**src/rtl/dcf77_sync_ctrl_pkg.sv**
```systemverilog
// dcf77_sync_ctrl_pkg: sync states, DCF77 telegram layout, bit positions and BCD helper.
//   sync_state_t  : UNLOCKED / CANDIDATE / LOCKED / HOLDOVER
//   dcf77_frame_t : telegram bits [58:0], MSB (date parity) first
package dcf77_sync_ctrl_pkg;

    typedef enum logic [1:0] {
        UNLOCKED  = 2'd0,
        CANDIDATE = 2'd1,
        LOCKED    = 2'd2,
        HOLDOVER  = 2'd3
    } sync_state_t;

    typedef logic [3:0] bcd_t;

    typedef struct packed {
        logic        p_date;
        bcd_t        year_t;
        bcd_t        year_o;
        logic        month_t;
        bcd_t        month_o;
        logic [2:0]  dow;
        logic [1:0]  day_t;
        bcd_t        day_o;
        logic        p_hour;
        logic [1:0]  hour_t;
        bcd_t        hour_o;
        logic        p_min;
        logic [2:0]  min_t;
        bcd_t        min_o;
        logic        time_start;
        logic [18:0] info;
        logic        start;
    } dcf77_frame_t;

    localparam int BIT_START      = 0;
    localparam int BIT_TIME_START = 20;
    localparam int BIT_P_MIN      = 28;
    localparam int BIT_P_HOUR     = 35;
    localparam int BIT_P_DATE     = 58;

    // 8 bits so an out-of-range tens digit cannot wrap back into a legal value
    function automatic logic [7:0] bcd2bin(input logic [3:0] tens, input bcd_t ones);
        return 8'(tens) * 8'd10 + 8'(ones);
    endfunction

endpackage

```
**src/rtl/dcf77_frame_check.sv**
```systemverilog
// dcf77_frame_check: combinational plausibility and minute-consistency check of a telegram.
//   cur        : telegram under test
//   prv        : last plausible telegram (reference)
//   plausible  : markers, parities, BCD digits and field ranges all valid
//   consistent : plausible and exactly one minute after prv
module dcf77_frame_check
    import dcf77_sync_ctrl_pkg::*;
(
    input  dcf77_frame_t cur,
    input  dcf77_frame_t prv,
    output logic         plausible,
    output logic         consistent
);

    logic [58:0] b, rb;
    logic [7:0]  min, hour, day, mon, pmin, phour, exp_min, exp_hour;
    logic        nib_ok, range_ok, min_wrap, unused;

    assign b  = cur;
    assign rb = prv;

    assign min   = bcd2bin(4'(cur.min_t), cur.min_o);
    assign hour  = bcd2bin(4'(cur.hour_t), cur.hour_o);
    assign day   = bcd2bin(4'(cur.day_t), cur.day_o);
    assign mon   = bcd2bin(4'(cur.month_t), cur.month_o);
    assign pmin  = bcd2bin(4'(prv.min_t), prv.min_o);
    assign phour = bcd2bin(4'(prv.hour_t), prv.hour_o);

    assign nib_ok = cur.min_o <= 4'd9 && cur.hour_o <= 4'd9 && cur.day_o <= 4'd9 &&
                    cur.month_o <= 4'd9 && cur.year_t <= 4'd9 && cur.year_o <= 4'd9;

    assign range_ok = min <= 8'd59 && hour <= 8'd23 && day >= 8'd1 && day <= 8'd31 &&
                      cur.dow != 3'd0 && mon >= 8'd1 && mon <= 8'd12;

    assign plausible = !b[BIT_START] && b[BIT_TIME_START] &&
                       !(^b[BIT_P_MIN:BIT_TIME_START+1]) &&
                       !(^b[BIT_P_HOUR:BIT_P_MIN+1]) &&
                       !(^b[BIT_P_DATE:BIT_P_HOUR+1]) &&
                       nib_ok && range_ok;

    assign min_wrap = pmin == 8'd59;
    assign exp_min  = min_wrap ? 8'd0 : pmin + 8'd1;
    assign exp_hour = !min_wrap ? phour : phour == 8'd23 ? 8'd0 : phour + 8'd1;

    // on 23:59 -> 00:00 the date may change arbitrarily (month/year ends)
    assign consistent = plausible && min == exp_min && hour == exp_hour &&
                        ((min_wrap && phour == 8'd23) ||
                         b[BIT_P_DATE-1:BIT_P_HOUR+1] == rb[BIT_P_DATE-1:BIT_P_HOUR+1]);

    assign unused = ^{b[BIT_TIME_START-1:BIT_START+1], rb[BIT_P_DATE], rb[BIT_P_HOUR:0]};

endmodule

```
**src/rtl/dcf77_sync_ctrl.sv**
```systemverilog
// dcf77_sync_ctrl: qualifies DCF77 telegrams and sequences loading of the time-of-day clock.
//   clk, rst     : system clock, asynchronous active-high reset
//   clk_en       : 10 ms tick
//   frame_valid  : telegram strobe; frame and frame_error are sampled with it
//   load         : one-clk load pulse, two clocks after the accepted frame_valid
//   locked       : high in LOCKED or HOLDOVER
//   state        : current sync_state_t
//   good_cnt     : plausible telegrams (saturating)
//   bad_cnt      : rejected telegrams (saturating)
module dcf77_sync_ctrl
    import dcf77_sync_ctrl_pkg::*;
#(
    parameter int CONFIRM_FRAMES = 2,
    parameter int TICKS_PER_MIN  = 6000,
    parameter int FRAME_TIMEOUT  = 6100,
    parameter int HOLDOVER_MIN   = 60
) (
    input  logic        clk,
    input  logic        rst,
    input  logic        clk_en,
    input  logic        frame_valid,
    input  logic        frame_error,
    input  logic [58:0] frame,
    output logic        load,
    output logic        locked,
    output sync_state_t state,
    output logic [7:0]  good_cnt,
    output logic [7:0]  bad_cnt
);

    localparam int TW = $clog2(FRAME_TIMEOUT + 1);
    localparam int PW = $clog2(TICKS_PER_MIN + 1);
    localparam int MW = $clog2(HOLDOVER_MIN + 1);

    dcf77_frame_t cap_frame, ref_frame;
    sync_state_t  state_n;
    logic         cap_err, v1, v2, accept, plaus, cons, plaus_r, cons_r;
    logic         to_expire, hold_expire, cand;
    logic [2:0]   confirm, confirm_n;
    logic [3:0]   step;
    logic [TW-1:0] to_cnt;
    logic [PW-1:0] pre;
    logic [MW-1:0] hmin;

    // a new telegram is ignored while one is still in the pipeline
    assign accept = frame_valid && !v1 && !v2;

    dcf77_frame_check u_check (
        .cur        (cap_frame),
        .prv        (ref_frame),
        .plausible  (plaus),
        .consistent (cons)
    );

    always_ff @(posedge clk or posedge rst) begin
        if (rst) begin
            v1 <= 1'b0;
            v2 <= 1'b0;
            cap_frame <= '0;
            cap_err <= 1'b0;
            plaus_r <= 1'b0;
            cons_r <= 1'b0;
        end else begin
            v1 <= accept;
            v2 <= v1;
            if (accept) begin
                cap_frame <= dcf77_frame_t'(frame);
                cap_err <= frame_error;
            end
            if (v1) begin
                plaus_r <= plaus && !cap_err;
                cons_r <= cons && !cap_err;
            end
        end
    end

    // a frame_valid in the expiry cycle clears the counter, so the frame wins
    assign to_expire   = clk_en && !frame_valid && to_cnt == TW'(FRAME_TIMEOUT - 1);
    assign hold_expire = clk_en && pre == PW'(TICKS_PER_MIN - 1) && hmin == MW'(HOLDOVER_MIN - 1);

    always_ff @(posedge clk or posedge rst) begin
        if (rst) begin
            to_cnt <= '0;
            pre <= '0;
            hmin <= '0;
        end else begin
            to_cnt <= (frame_valid || state != LOCKED) ? '0 : clk_en ? to_cnt + TW'(1) : to_cnt;
            pre <= (state != HOLDOVER) ? '0 : !clk_en ? pre : pre == PW'(TICKS_PER_MIN - 1) ? '0 : pre + PW'(1);
            hmin <= (state != HOLDOVER) ? '0 : (clk_en && pre == PW'(TICKS_PER_MIN - 1)) ? hmin + MW'(1) : hmin;
        end
    end

    // HOLDOVER with a started confirmation run behaves exactly like CANDIDATE
    assign cand = state == CANDIDATE || (state == HOLDOVER && confirm != 3'd0);
    assign step = {1'b0, confirm} + 4'd1;

    always_comb begin
        state_n = state;
        confirm_n = confirm;
        load = 1'b0;
        if (v2) begin
            case (state)
                UNLOCKED: begin
                    if (plaus_r) begin
                        state_n = CANDIDATE;
                        confirm_n = 3'd1;
                    end
                end
                LOCKED: begin
                    if (cons_r) begin
                        load = 1'b1;
                    end else begin
                        state_n = HOLDOVER;
                        confirm_n = 3'd0;
                    end
                end
                default: begin
                    if (cand && cons_r && step >= 4'(CONFIRM_FRAMES)) begin
                        state_n = LOCKED;
                        confirm_n = 3'd0;
                        load = 1'b1;
                    end else if (cand && cons_r) begin
                        confirm_n = step[2:0];
                    end else if (plaus_r) begin
                        confirm_n = 3'd1;
                    end else begin
                        state_n = (state == CANDIDATE) ? UNLOCKED : HOLDOVER;
                        confirm_n = 3'd0;
                    end
                end
            endcase
        end else if (state == LOCKED && to_expire) begin
            state_n = HOLDOVER;
            confirm_n = 3'd0;
        end else if (state == HOLDOVER && hold_expire) begin
            state_n = UNLOCKED;
            confirm_n = 3'd0;
        end
    end

    always_ff @(posedge clk or posedge rst) begin
        if (rst) begin
            state <= UNLOCKED;
            confirm <= 3'd0;
            good_cnt <= 8'd0;
            bad_cnt <= 8'd0;
            ref_frame <= '0;
        end else begin
            state <= state_n;
            confirm <= confirm_n;
            if (v2 && plaus_r) begin
                ref_frame <= cap_frame;
                good_cnt <= (good_cnt == 8'hFF) ? good_cnt : good_cnt + 8'd1;
            end
            if (v2 && !plaus_r)
                bad_cnt <= (bad_cnt == 8'hFF) ? bad_cnt : bad_cnt + 8'd1;
        end
    end

    assign locked = state == LOCKED || state == HOLDOVER;

endmodule
```
**config.mk**
```make
export PLATFORM = asap7
export DESIGN_NAME = dcf77_sync_ctrl
export DESIGN_NICKNAME = d
export VERILOG_FILES = /design/src/rtl/dcf77_sync_ctrl_pkg.sv /design/src/rtl/dcf77_frame_check.sv /design/src/rtl/dcf77_sync_ctrl.sv
export SDC_FILE = /design/constraint.sdc
export NUM_CORES = 1
export LEC_CHECK = 0
export BUFFER_PORTS_ARGS = -buffer_cell BUFx4_ASAP7_75t_R
export CAP_MARGIN = 20
export CORE_ASPECT_RATIO = 0.6
export CORE_MARGIN = 2.5
export CORE_UTILIZATION = 25
export CORNER = BC
export DETAILED_ROUTE_END_ITERATION = 16
export GPL_ROUTABILITY_DRIVEN = 0
export PLACE_DENSITY_LB_ADDON = 0.05
export SYNTH_ARGS = -nofsm -noshare
export SYNTH_HDL_FRONTEND = slang
export SYNTH_SLANG_ARGS = --single-unit
export TNS_END_PERCENT = 5
```
**constraint.sdc**
```tcl
# times in ps, capacitances in fF
create_clock -name clk -period 470 [get_ports clk]
set_input_delay 23.5 -clock clk [delete_from_list [all_inputs] [get_ports clk]]
set_output_delay 23.5 -clock clk [all_outputs]
set_load 2 [all_outputs]
```
# After elaboration in Yosys (flattened, before gate mapping)
# Index checks and enable logic that the tools add are counted.
# W data, S select, Z words.
# word_totals
wordCells	189
ff_bits	133
input_bits	64
# op_classes
mul	6
muxes	33
add_sub_neg	14
bitwise	2
n_eq_ne	19
n_reduce_logical	63
order_cmp	13
# op_table
cell	n
$mux W13	5
$logic_and A1 B1 Y1	36
$add A8 B1 Y8 const B	4
$add A13 B1 Y13 const B	2
$eq A13 B13 Y1 const B	2
$le A4 B4 Y1 const B	6
$mux W8	3
$reduce_xor A23 Y1	1
$eq A22 B22 Y1	1
$add A6 B4 Y7	3
$mux W3	7
$mux W2	9
$add A7 B4 Y8	2
$eq A8 B8 Y1	2
$eq A8 B8 Y1 const B	2
$ge A8 B1 Y1 const B	2
$le A8 B5 Y1 const B	2
$mul A2 B3 Y5 const B	3
$mul A3 B3 Y6 const B	2
$mux W6	2
$ne A5 B2 Y1 const B	2
$logic_not A1 Y1	9
$reduce_bool A3 Y1	3
$eq A8 B5 Y1 const B	1
other kinds (26)	39

# Longest topological paths before layout
# Gate-level depths: netlist of run 1.
# depth
ltp_word	14
ltp_mapped	13

# Cells and area by module
# A second synthesis of run 1 with hierarchy kept.
# unflattened
hier_cells	1034
hier_area_um2	147.389
# modules_own_cells
module	seq_area_each_um2	cells_each	n_inst	area_each_um2
dcf77_sync_ctrl	65.960	784	1	117.238
dcf77_frame_check	0.000	250	1	30.151

# Worst setup path after synthesis of run 1
# Ideal clock, no wire load.
# synth_timing
path_type	register -> register
start	register ref_frame[25] (netlist bit)
end	register cons_r
setup_time_ps	14.8
stages_incl_launch_ff	12
slack_ps	124.5
path_buffers	1
required_ps	455.2
arrival_time_ps	330.7
synth_period_minus_slack_ps	345.5
cell_sequence	DFFASRHQNx1 BUFx6f OR2x4 MAJx2 INVx1 FAx1 OR4x2 OR4x2 XNOR2x1 AND5x1 AND5x1 AO32x2
# synth_via
elab_chain_len	9
# synth_lines
element	line	rtl
from (decl)	dcf77_sync_ctrl.sv:35	dcf77_frame_t cap_frame, ref_frame;
from (signal assigned)	dcf77_sync_ctrl.sv:152	ref_frame <= cap_frame;
$mul A3 B3 Y6 (*)	dcf77_sync_ctrl_pkg.sv:43	return 8'(tens) * 8'd10 + 8'(ones);
$add A7 B4 Y8 (*)	dcf77_sync_ctrl_pkg.sv:43	
$add A8 B1 Y8 / $eq A8 B6 Y1 (equally long branches)	dcf77_frame_check.sv:42, dcf77_frame_check.sv:41	
$mux W8	dcf77_frame_check.sv:42	assign exp_min = min_wrap ? 8'd0 : pmin + 8'd1;
$eq A8 B8 Y1	dcf77_frame_check.sv:46	assign consistent = plausible && min == exp_min && hour == exp_hour &&
$logic_and A1 B1 Y1 (2 in series)	dcf77_frame_check.sv:46	
$logic_and A1 B1 Y1 (*)	dcf77_frame_check.sv:46	
$logic_and A1 B1 Y1 (*)	dcf77_sync_ctrl.sv:72	cons_r <= cons && !cap_err;
to (signal assigned)	dcf77_sync_ctrl.sv:72	
to (decl)	dcf77_sync_ctrl.sv:37	logic cap_err, v1, v2, accept, plaus, cons, plaus_r, cons_r;
# Mark *: on every way between the ends. The rest lies on a longest branch, timed or not.
# A chain may end at the register's enable or synchronous reset.

# Worst setup path in the final report of run 1
# layout_timing
start	register ref_frame[22] (netlist bit)
end	register cons_r
# layout_via
elab_chain_len	8
# layout_lines
element	line
$add A7 B4 Y8 (*)	dcf77_sync_ctrl_pkg.sv:43
$add A8 B1 Y8 / $eq A8 B6 Y1 (equally long branches)	dcf77_frame_check.sv:42, dcf77_frame_check.sv:41
$mux W8	dcf77_frame_check.sv:42
$eq A8 B8 Y1	dcf77_frame_check.sv:46
$logic_and A1 B1 Y1 (2 in series)	dcf77_frame_check.sv:46
$logic_and A1 B1 Y1 (*)	dcf77_frame_check.sv:46
$logic_and A1 B1 Y1 (*)	dcf77_sync_ctrl.sv:72
# Marked as above.

==> qor.yml, run 1 <==
dp_hpwl_um: 1910
dr.pass1.iters: 4
final_area_um2: 141
ant_nets: 0
critPathRequiredTime_ps: 513
ir_worst_vdd_v: 0.00423
crit_fanout: 7
io_pins: 84
synth-compound-area-share: 0.137
r2r_cells: 10
path_class: "reg -> reg"
cts_hold_buf: 77
area_growth_pct: 23.8
period_share: 0.825
synth_cell_types: 40
cts_sinks: 131
grt_max_degree: 58
final_layout_size_suffix_gt1_frac: 0.426
syn_inst: 750
drc: 0
yosysSeqAreaShare: 0.435
worstReg2RegEnd: "cons_r$_DFFE_PP0P_"
r2r-start: "ref_frame[22]$_DFFE_PP0P_"
yosys.area_share.adder: 0.0189
start_util: 0.256
coreArea_um2: 446
place_area_um2: 129
yosys.area_share.simple: 0.204
num_antenna_cells: 0
slowest_stage: "FAx1"
hp-class: "in -> reg"
slew_violations: 0
drtIter0Drc: 220
critPathLaunch: "ref_frame[22]$_DFFE_PP0P_"
insertion_delay_ps: 62
grt_overflow: 0
die-area_um2: 702
yosysWarnings: 1
p_leak_nw: 77.9
fmax_mhz: 2580
drv_cap: 0
setup_viol: 0
period_needed_ps: 388
synth_comb_area_leader: "simple AND/OR/NAND/NOR gates"
status: "finished, final reports clean"
hold_viol_final: 0
final_nets: 1080
die_width_um: 32.6
mappedNetlistArea_um2: 114
hold_depth: 4
synth_xor_xnor_area_share: 0.153
worst_pin_slew_ps: 217
routed_via_density: 6.44
die_h_um: 21.5
cts-buffers-inserted: 17
cts_setup_buffers: 0
via_count: 7546
cts_buffer_depth: 2
arrival_ps: 430
ys_ff_latch: 131
grt_first_pass_wirelength_um: 4000
relSlewSlack: 0.323
rows: 60
finalClockSkew_ps: 6.93
critical_path.endpoint: "cons_r$_DFFE_PP0P_"
reg2reg_slack_ps: 82
gr-usage-all-layers: 0.0461
cp_cell_sequence: "OR2x4 -> MAJx2 -> INVx1 -> FAx1 -> OR4x2 -> OR4x2 -> XNOR2x1 -> AND5x1 -> AND5x1 -> AO32x2"
wire_per_inst_um: 2.25
finalSetupTns_ps: 0
cts_tree: "done"
grt_pass1_vias: 6751
portBuffers: 64
fin_cells: 1172
start_kind: "flip-flop"
ctsRootBufferMaster: "BUFx8"
rsz0062_at_grt: "no"
syn_area_per_cell_um2: 0.152
cpPeakStageDelay_ps: 83
end_kind: "flip-flop"
layout_common_cells: "131 x DFFASRHQNx1, 131 x TIEHIx1, 77 x BUFx2"
h-tree-depth: 4
hold_ws_ps: 3.96
power_density_nw_per_um2: 11200
placed_cells: 1063
cts_resized: 0
clk_pin_slew_ps: 13
wl_um: 2640
power_mw: 1.58
==> report_power, final <==
part	switching, mW	total [mW]	internal, mW
Combinational	0.216	0.555	0.339
Clock	0.230	0.596	0.366
Sequential	0.0809	0.430	0.349
Total	0.527	1.58	1.05
==> kinds of logic after synthesis <==
kind of cell | count (synthesis)
adders and majority gates | 12
other | 1
buffers and inverters | 103
DFF | 131
AOI/OAI and AO/OA | 143
and+or+nand+nor | 252
xor gates and xnor gates | 108
==> layout make-up <==
cell class	count	area [um2]
Tie cell	131	5.73
Multi-Input combinational cell	515	58.6
Sequential cell	131	49.7
Clock inverter	13	1.43
Clock buffer	19	5.72
Fill cell	2158	305
Tap cell	151	4.40
Inverter	66	2.92
Timing Repair Buffer	146	12.9
==> layer usage <==
layer,vias up,track usage,routed length (um),part of all wire
M7,-,0,0,0
M6,0,0,0,0
M5,0,0.0132,86,0.033
M4,55,0.0170,137,0.052
M3,196,0.0738,1050,0.40
M2,4449,0.123,1360,0.52
M1,2846,-,-,-
==> cell usage after synthesis <==
library cell | count | area share
AND4x1 | 13 | 0.012
AOI21x1 | 23 | 0.024
NOR3x1 | 1 | 0.0014
NOR2x2 | 1 | 0.0013
AO221x1 | 2 | 0.0026
OR3x1 | 28 | 0.021
NAND3x1 | 1 | 0.0014
OA211x2 | 8 | 0.0082
AO32x1 | 1 | 0.0010
BUFx4f | 1 | 0.0010
AO21x1 | 18 | 0.014
OAI22x1 | 2 | 0.0026
OR4x2 | 4 | 0.0041
OAI21x1 | 21 | 0.021
BUFx3 | 4 | 0.0031
AND2x2 | 47 | 0.036
NOR2x1 | 15 | 0.012
DFFASRHQNx1 | 131 | 0.44
FAx1 | 8 | 0.014
OR4x1 | 13 | 0.012
TIEHIx1 | 1 | 0.00038
AOI22x1 | 2 | 0.0026
NAND2x1 | 60 | 0.046
BUFx6f | 2 | 0.0026
AO32x2 | 1 | 0.0012
AOI211x1 | 2 | 0.0031
XNOR2x2 | 76 | 0.11
XOR2x2 | 25 | 0.035
MAJx2 | 4 | 0.0046
AND3x1 | 29 | 0.022
OR5x1 | 8 | 0.0082
BUFx2 | 30 | 0.019
AND5x1 | 6 | 0.0061
OR3x4 | 1 | 0.0012
XNOR2x1 | 7 | 0.011
AO211x2 | 1 | 0.0020
OR2x4 | 4 | 0.0041
OA21x2 | 62 | 0.055
OR2x2 | 21 | 0.016
INVx1 | 66 | 0.025
==> worst max-delay path: cells and delay by family, from the launching register on <==
kind | cells | cell delay [ps]
AO/OA/AOI/OAI | 1 | 21
AND/OR/NAND/NOR | 5 | 171
XOR/XNOR | 1 | 10
buffers and inverters | 1 | 8
adder cells (fa/ha/maj) | 2 | 99
flip-flops | 1 | 59
==> through the flow <==
stage | setup WS (ps) | util
2_1_floorplan | 124 | -
3_3_place_gp | 87.7 | 0.287
3_5_place_dp | 88.3 | 0.288
4_1_cts | 81.5 | 0.317
5_1_grt | 67.6 | 0.317
6_report | 82.2 | 0.317
==> worst min-delay path by stage <==
stage	start	end	slack, ps
final	frame[36]	cap_frame[36]$_DFFE_PP0P_	4
after global routing	frame[36]	cap_frame[36]$_DFFE_PP0P_	0.8
after detailed placement	good_cnt[7]$_DFFE_PP0P_	good_cnt[7]$_DFFE_PP0P_	40
after global placement	good_cnt[7]$_DFFE_PP0P_	good_cnt[7]$_DFFE_PP0P_	40
after floorplan	frame[37]	cap_frame[37]$_DFFE_PP0P_	28
after CTS	frame[36]	cap_frame[36]$_DFFE_PP0P_	0.3
==> registers in the layout, summed over array words and instances (netlist names), 2 cells and up <==
register	cells
pre	13
state	2
good_cnt	8
cap_frame	40
bad_cnt	8
hmin	6
to_cnt	13
ref_frame	35
(Power assumes the default switching activity.)
==> run 2, diff against run 1 <==
--- a/config.mk
+++ b/config.mk
@@ -5,6 +5,7 @@
 export SDC_FILE = /design/constraint.sdc
 export NUM_CORES = 1
 export LEC_CHECK = 0
+export ABC_AREA = 1
 export BUFFER_PORTS_ARGS = -buffer_cell BUFx4_ASAP7_75t_R
 export CAP_MARGIN = 20
 export CORE_ASPECT_RATIO = 0.6
==> constraint.sdc (replaced) <==
# times in ps, capacitances in fF
create_clock -name clk -period 395 [get_ports clk]
set_input_delay 19.75 -clock clk [delete_from_list [all_inputs] [get_ports clk]]
set_output_delay 19.75 -clock clk [all_outputs]
set_load 2 [all_outputs]
==> run 2 against run 1 <==
Net effect: combinational power up 150%; cell area grew 8.4%; largest cell class unchanged; register-to-register slack worse by 21 ps; die area rose by 5.8%; power grew 80%; synthesized cell count is 19% higher; hold slack worse by 0.21 ps; area after synthesis is 7.3% higher.
==> qor.yml, run 2 <==
top_regs: "cap_frame (40), ref_frame (35)"
power_mw: 2.84  # +80%
synth_top_area_share: 0.406  # -0.0294
drtIter0Drc: 144  # -35%
yosysTopAreaCell: "DFFASRHQNx1"
finalClockSkew_ps: 7.18  # +0.255 ps
r2r_cells: 15  # +5
grt_overflow: 0  # unchanged
mappedNetlistArea_um2: 122  # +7.3%
relSlewSlack: 0.414  # +0.0908
fin_cells: 1367  # +17%
period_needed_ps: 334  # -54.2 ps
period_share: 0.845  # +0.0196
drv_cap: 0  # unchanged
yosysSeqAreaShare: 0.406  # -0.0294
wire_per_inst_um: 2.01  # -11%
reg2reg_slack_ps: 61  # -21 ps
num_antenna_cells: 0  # unchanged
async_flop_share: 1.00  # unchanged
grt_first_pass_wirelength_um: 4200  # +5.0%
ys.flop_type: "DFFASRHQNx1"
via_count: 8146  # +8.0%
insertion_delay_ps: 62  # about the same
status: "finished, final reports clean"
wl_um: 2750  # +4.0%
setup_viol: 0  # unchanged
route.m3.wl_um: 1080  # +2.5%
final_layout_size_suffix_gt1_frac: 0.319  # -0.107
cts_buffer_depth: 2  # unchanged
hp-class: "in -> async"
p_leak_nw: 80.7  # +3.5%
h-tree-depth: 4  # unchanged
regMostFlops: "cap_frame"
start_util: 0.256  # +0.000664
final_nets: 1270  # +18%
yosysWarnings: 1  # unchanged
ir_worst_vdd_v: 0.00639  # +51%
yosys.area_share.adder: 0.0144  # -0.00450
cts_tree: "done"
drc: 0  # unchanged
fillers: 2404  # +11%
grt_max_degree: 60  # +3.4%
syn_area_per_cell_um2: 0.137  # -9.8%
synth_xor_xnor_area_share: 0.116  # -0.0371
fmax_mhz: 3000  # +16%
portBuffers: 64  # unchanged
finalSetupTns_ps: 0  # unchanged
rows: 62  # +3.3%
rsz0062_at_grt: "no"
die_h_um: 22.1  # +2.7%
die-area_um2: 743  # +5.8%
r2r-start: "ref_frame[25]$_DFFE_PP0P_"
start_kind: "flip-flop"
placed_cells: 1214  # +14%
worst_pin_slew_ps: 188  # -29.1 ps
gr-usage-all-layers: 0.0455  # -0.000564
grt_pass1_vias: 7552  # +12%
slowest_stage: "DFFASRHQNx1"
seqCellArea_um2: 49.7  # unchanged
synth_comb_area_leader: "simple AND/OR/NAND/NOR gates"
routed_via_density: 5.96  # -7.4%
clk_pin_slew_ps: 10  # -3 ps
end_kind: "flip-flop"
synth-compound-area-share: 0.154  # +0.0170
cts_sinks: 131  # unchanged
synth.area.top_cells: "DFFASRHQNx1 41%, NOR2x1 10%, XOR2x2 9.3%, AO21x1 7.7%, INVx1 4.5%"
coreArea_um2: 477  # +7.0%
m2Wirelength_um: 1470  # +8.1%
ctsRootBufferMaster: "BUFx8"
io_pins: 84  # unchanged
yosys.area_share.simple: 0.237  # +0.0326
dp_hpwl_um: 2030  # +6.2%
cpPeakStageDelay_ps: 41  # -42 ps
worstReg2RegEnd: "cons_r$_DFFE_PP0P_"
cts-buffers-inserted: 17  # unchanged
multi_input_comb_area_um2: 63.8  # +8.9%
die_width_um: 33.6  # +3.0%
synthTopCellsByCount: "143 x NOR2x1, 131 x DFFASRHQNx1, 126 x INVx1"
synth_cell_types: 39  # -2.5%
cts_setup_buffers: 0  # unchanged
ys_ff_latch: 131  # unchanged
syn_inst: 892  # +19%
critPathRequiredTime_ps: 438  # -74 ps
ant_nets: 0  # unchanged
path_class: "reg -> reg"
crit_fanout: 11  # +4
power_density_nw_per_um2: 18500  # +66%
final_common_cell: "NOR2x1"
arrival_ps: 377  # -54 ps
wl_m4_um: 92  # -33%
largest_reg_flops: 40  # unchanged
cp_cell_sequence: "BUFx3 -> XOR2x2 -> FAx1 -> INVx1 -> NAND3x2 -> NAND2x2 -> NOR2x2 -> NAND2x1 -> OAI21x1 -> NAND2x1 -> NAND2x1 -> NAND2x1 -> NOR2x1 -> NAND2x1 -> OAI21x1"
slew_violations: 0  # unchanged
area_growth_pct: 25.1
layout_common_cells: "143 x NOR2x1, 131 x DFFASRHQNx1, 131 x TIEHIx1"
dr.pass1.iters: 4  # unchanged
hold_viol_final: 0  # unchanged
synth_most_common_cell: "NOR2x1"
cp_common_cell: "NAND2x1"
[run 2: stage by stage]
step,utilization,setup slack (ps),area [um2],hold WS [ps]
floorplan,-,66.7,128,22.7
global placement,0.287,61.1,137,40.2
detailed placement,0.287,61.6,137,40.3
CTS,0.321,58.3,153,0.559
global route,0.321,39.9,153,1.20
finish,0.321,61.3,153,3.74
[run 2: how the worst max path moves through the flow]
stage | to | slack, ps | startpoint
6_report | cons_r$_DFFE_PP0P_ | 61 | ref_frame[25]$_DFFE_PP0P_
5_1_grt | cons_r$_DFFE_PP0P_ | 40 | ref_frame[25]$_DFFE_PP0P_
3_5_place_dp | cons_r$_DFFE_PP0P_ | 62 | ref_frame[25]$_DFFE_PP0P_
3_3_place_gp | cons_r$_DFFE_PP0P_ | 61 | ref_frame[25]$_DFFE_PP0P_
2_1_floorplan | cons_r$_DFFE_PP0P_ | 67 | ref_frame[25]$_DFFE_PP0P_
4_1_cts | cons_r$_DFFE_PP0P_ | 58 | ref_frame[25]$_DFFE_PP0P_
[run 2: worst max-delay path, delay by kind of cell (launching register included)]
kind / cells / cell delay, ps
XOR/XNOR: 1 / 27
flip-flops: 1 / 41
AO/OA/AOI/OAI: 2 / 20
AND/OR/NAND/NOR: 9 / 138
buffers and inverters: 2 / 50
adder cells (fa/ha/maj): 1 / 33
[run 2: cell families after synthesis]
family / count (synthesis)
simple gates: 306
compound gates: 190
buf+inv: 167
flops: 131
xor+xnor: 88
fa+ha+maj: 9
other cells: 1
[run 2: layout make-up]
class,instances,area share
clock inverters,9,0.00514
inverters,130,0.0377
multi-input cells,593,0.417
tie cells,131,0.0374
clock buffers,23,0.0426
flip-flops and latches,131,0.324
well taps,156,0.0297
repair buffers,194,0.107
[run 2: routing by layer]
metal | global-route usage | vias to the layer above | share of wire
M6 | 0 | 0 | 0
M2 | 0.126 | 4637 | 0.54
M7 | 0 | - | 0
M1 | - | 3262 | -
M3 | 0.0719 | 173 | 0.39
M4 | 0.0124 | 74 | 0.034
M5 | 0.0145 | 0 | 0.036
[run 2: power by group]
part / leakage (nW) / internal [mW] / switching, mW
logic: 59.3 / 0.721 / 0.662
registers: 14.3 / 0.559 / 0.156
clock network: 7.10 / 0.484 / 0.258
[run 2: what timing repair did]
action	4_1_cts	5_1_grt
gates resized for setup	0	0
hold buffers	121	0
hold endpoints to repair	64	0
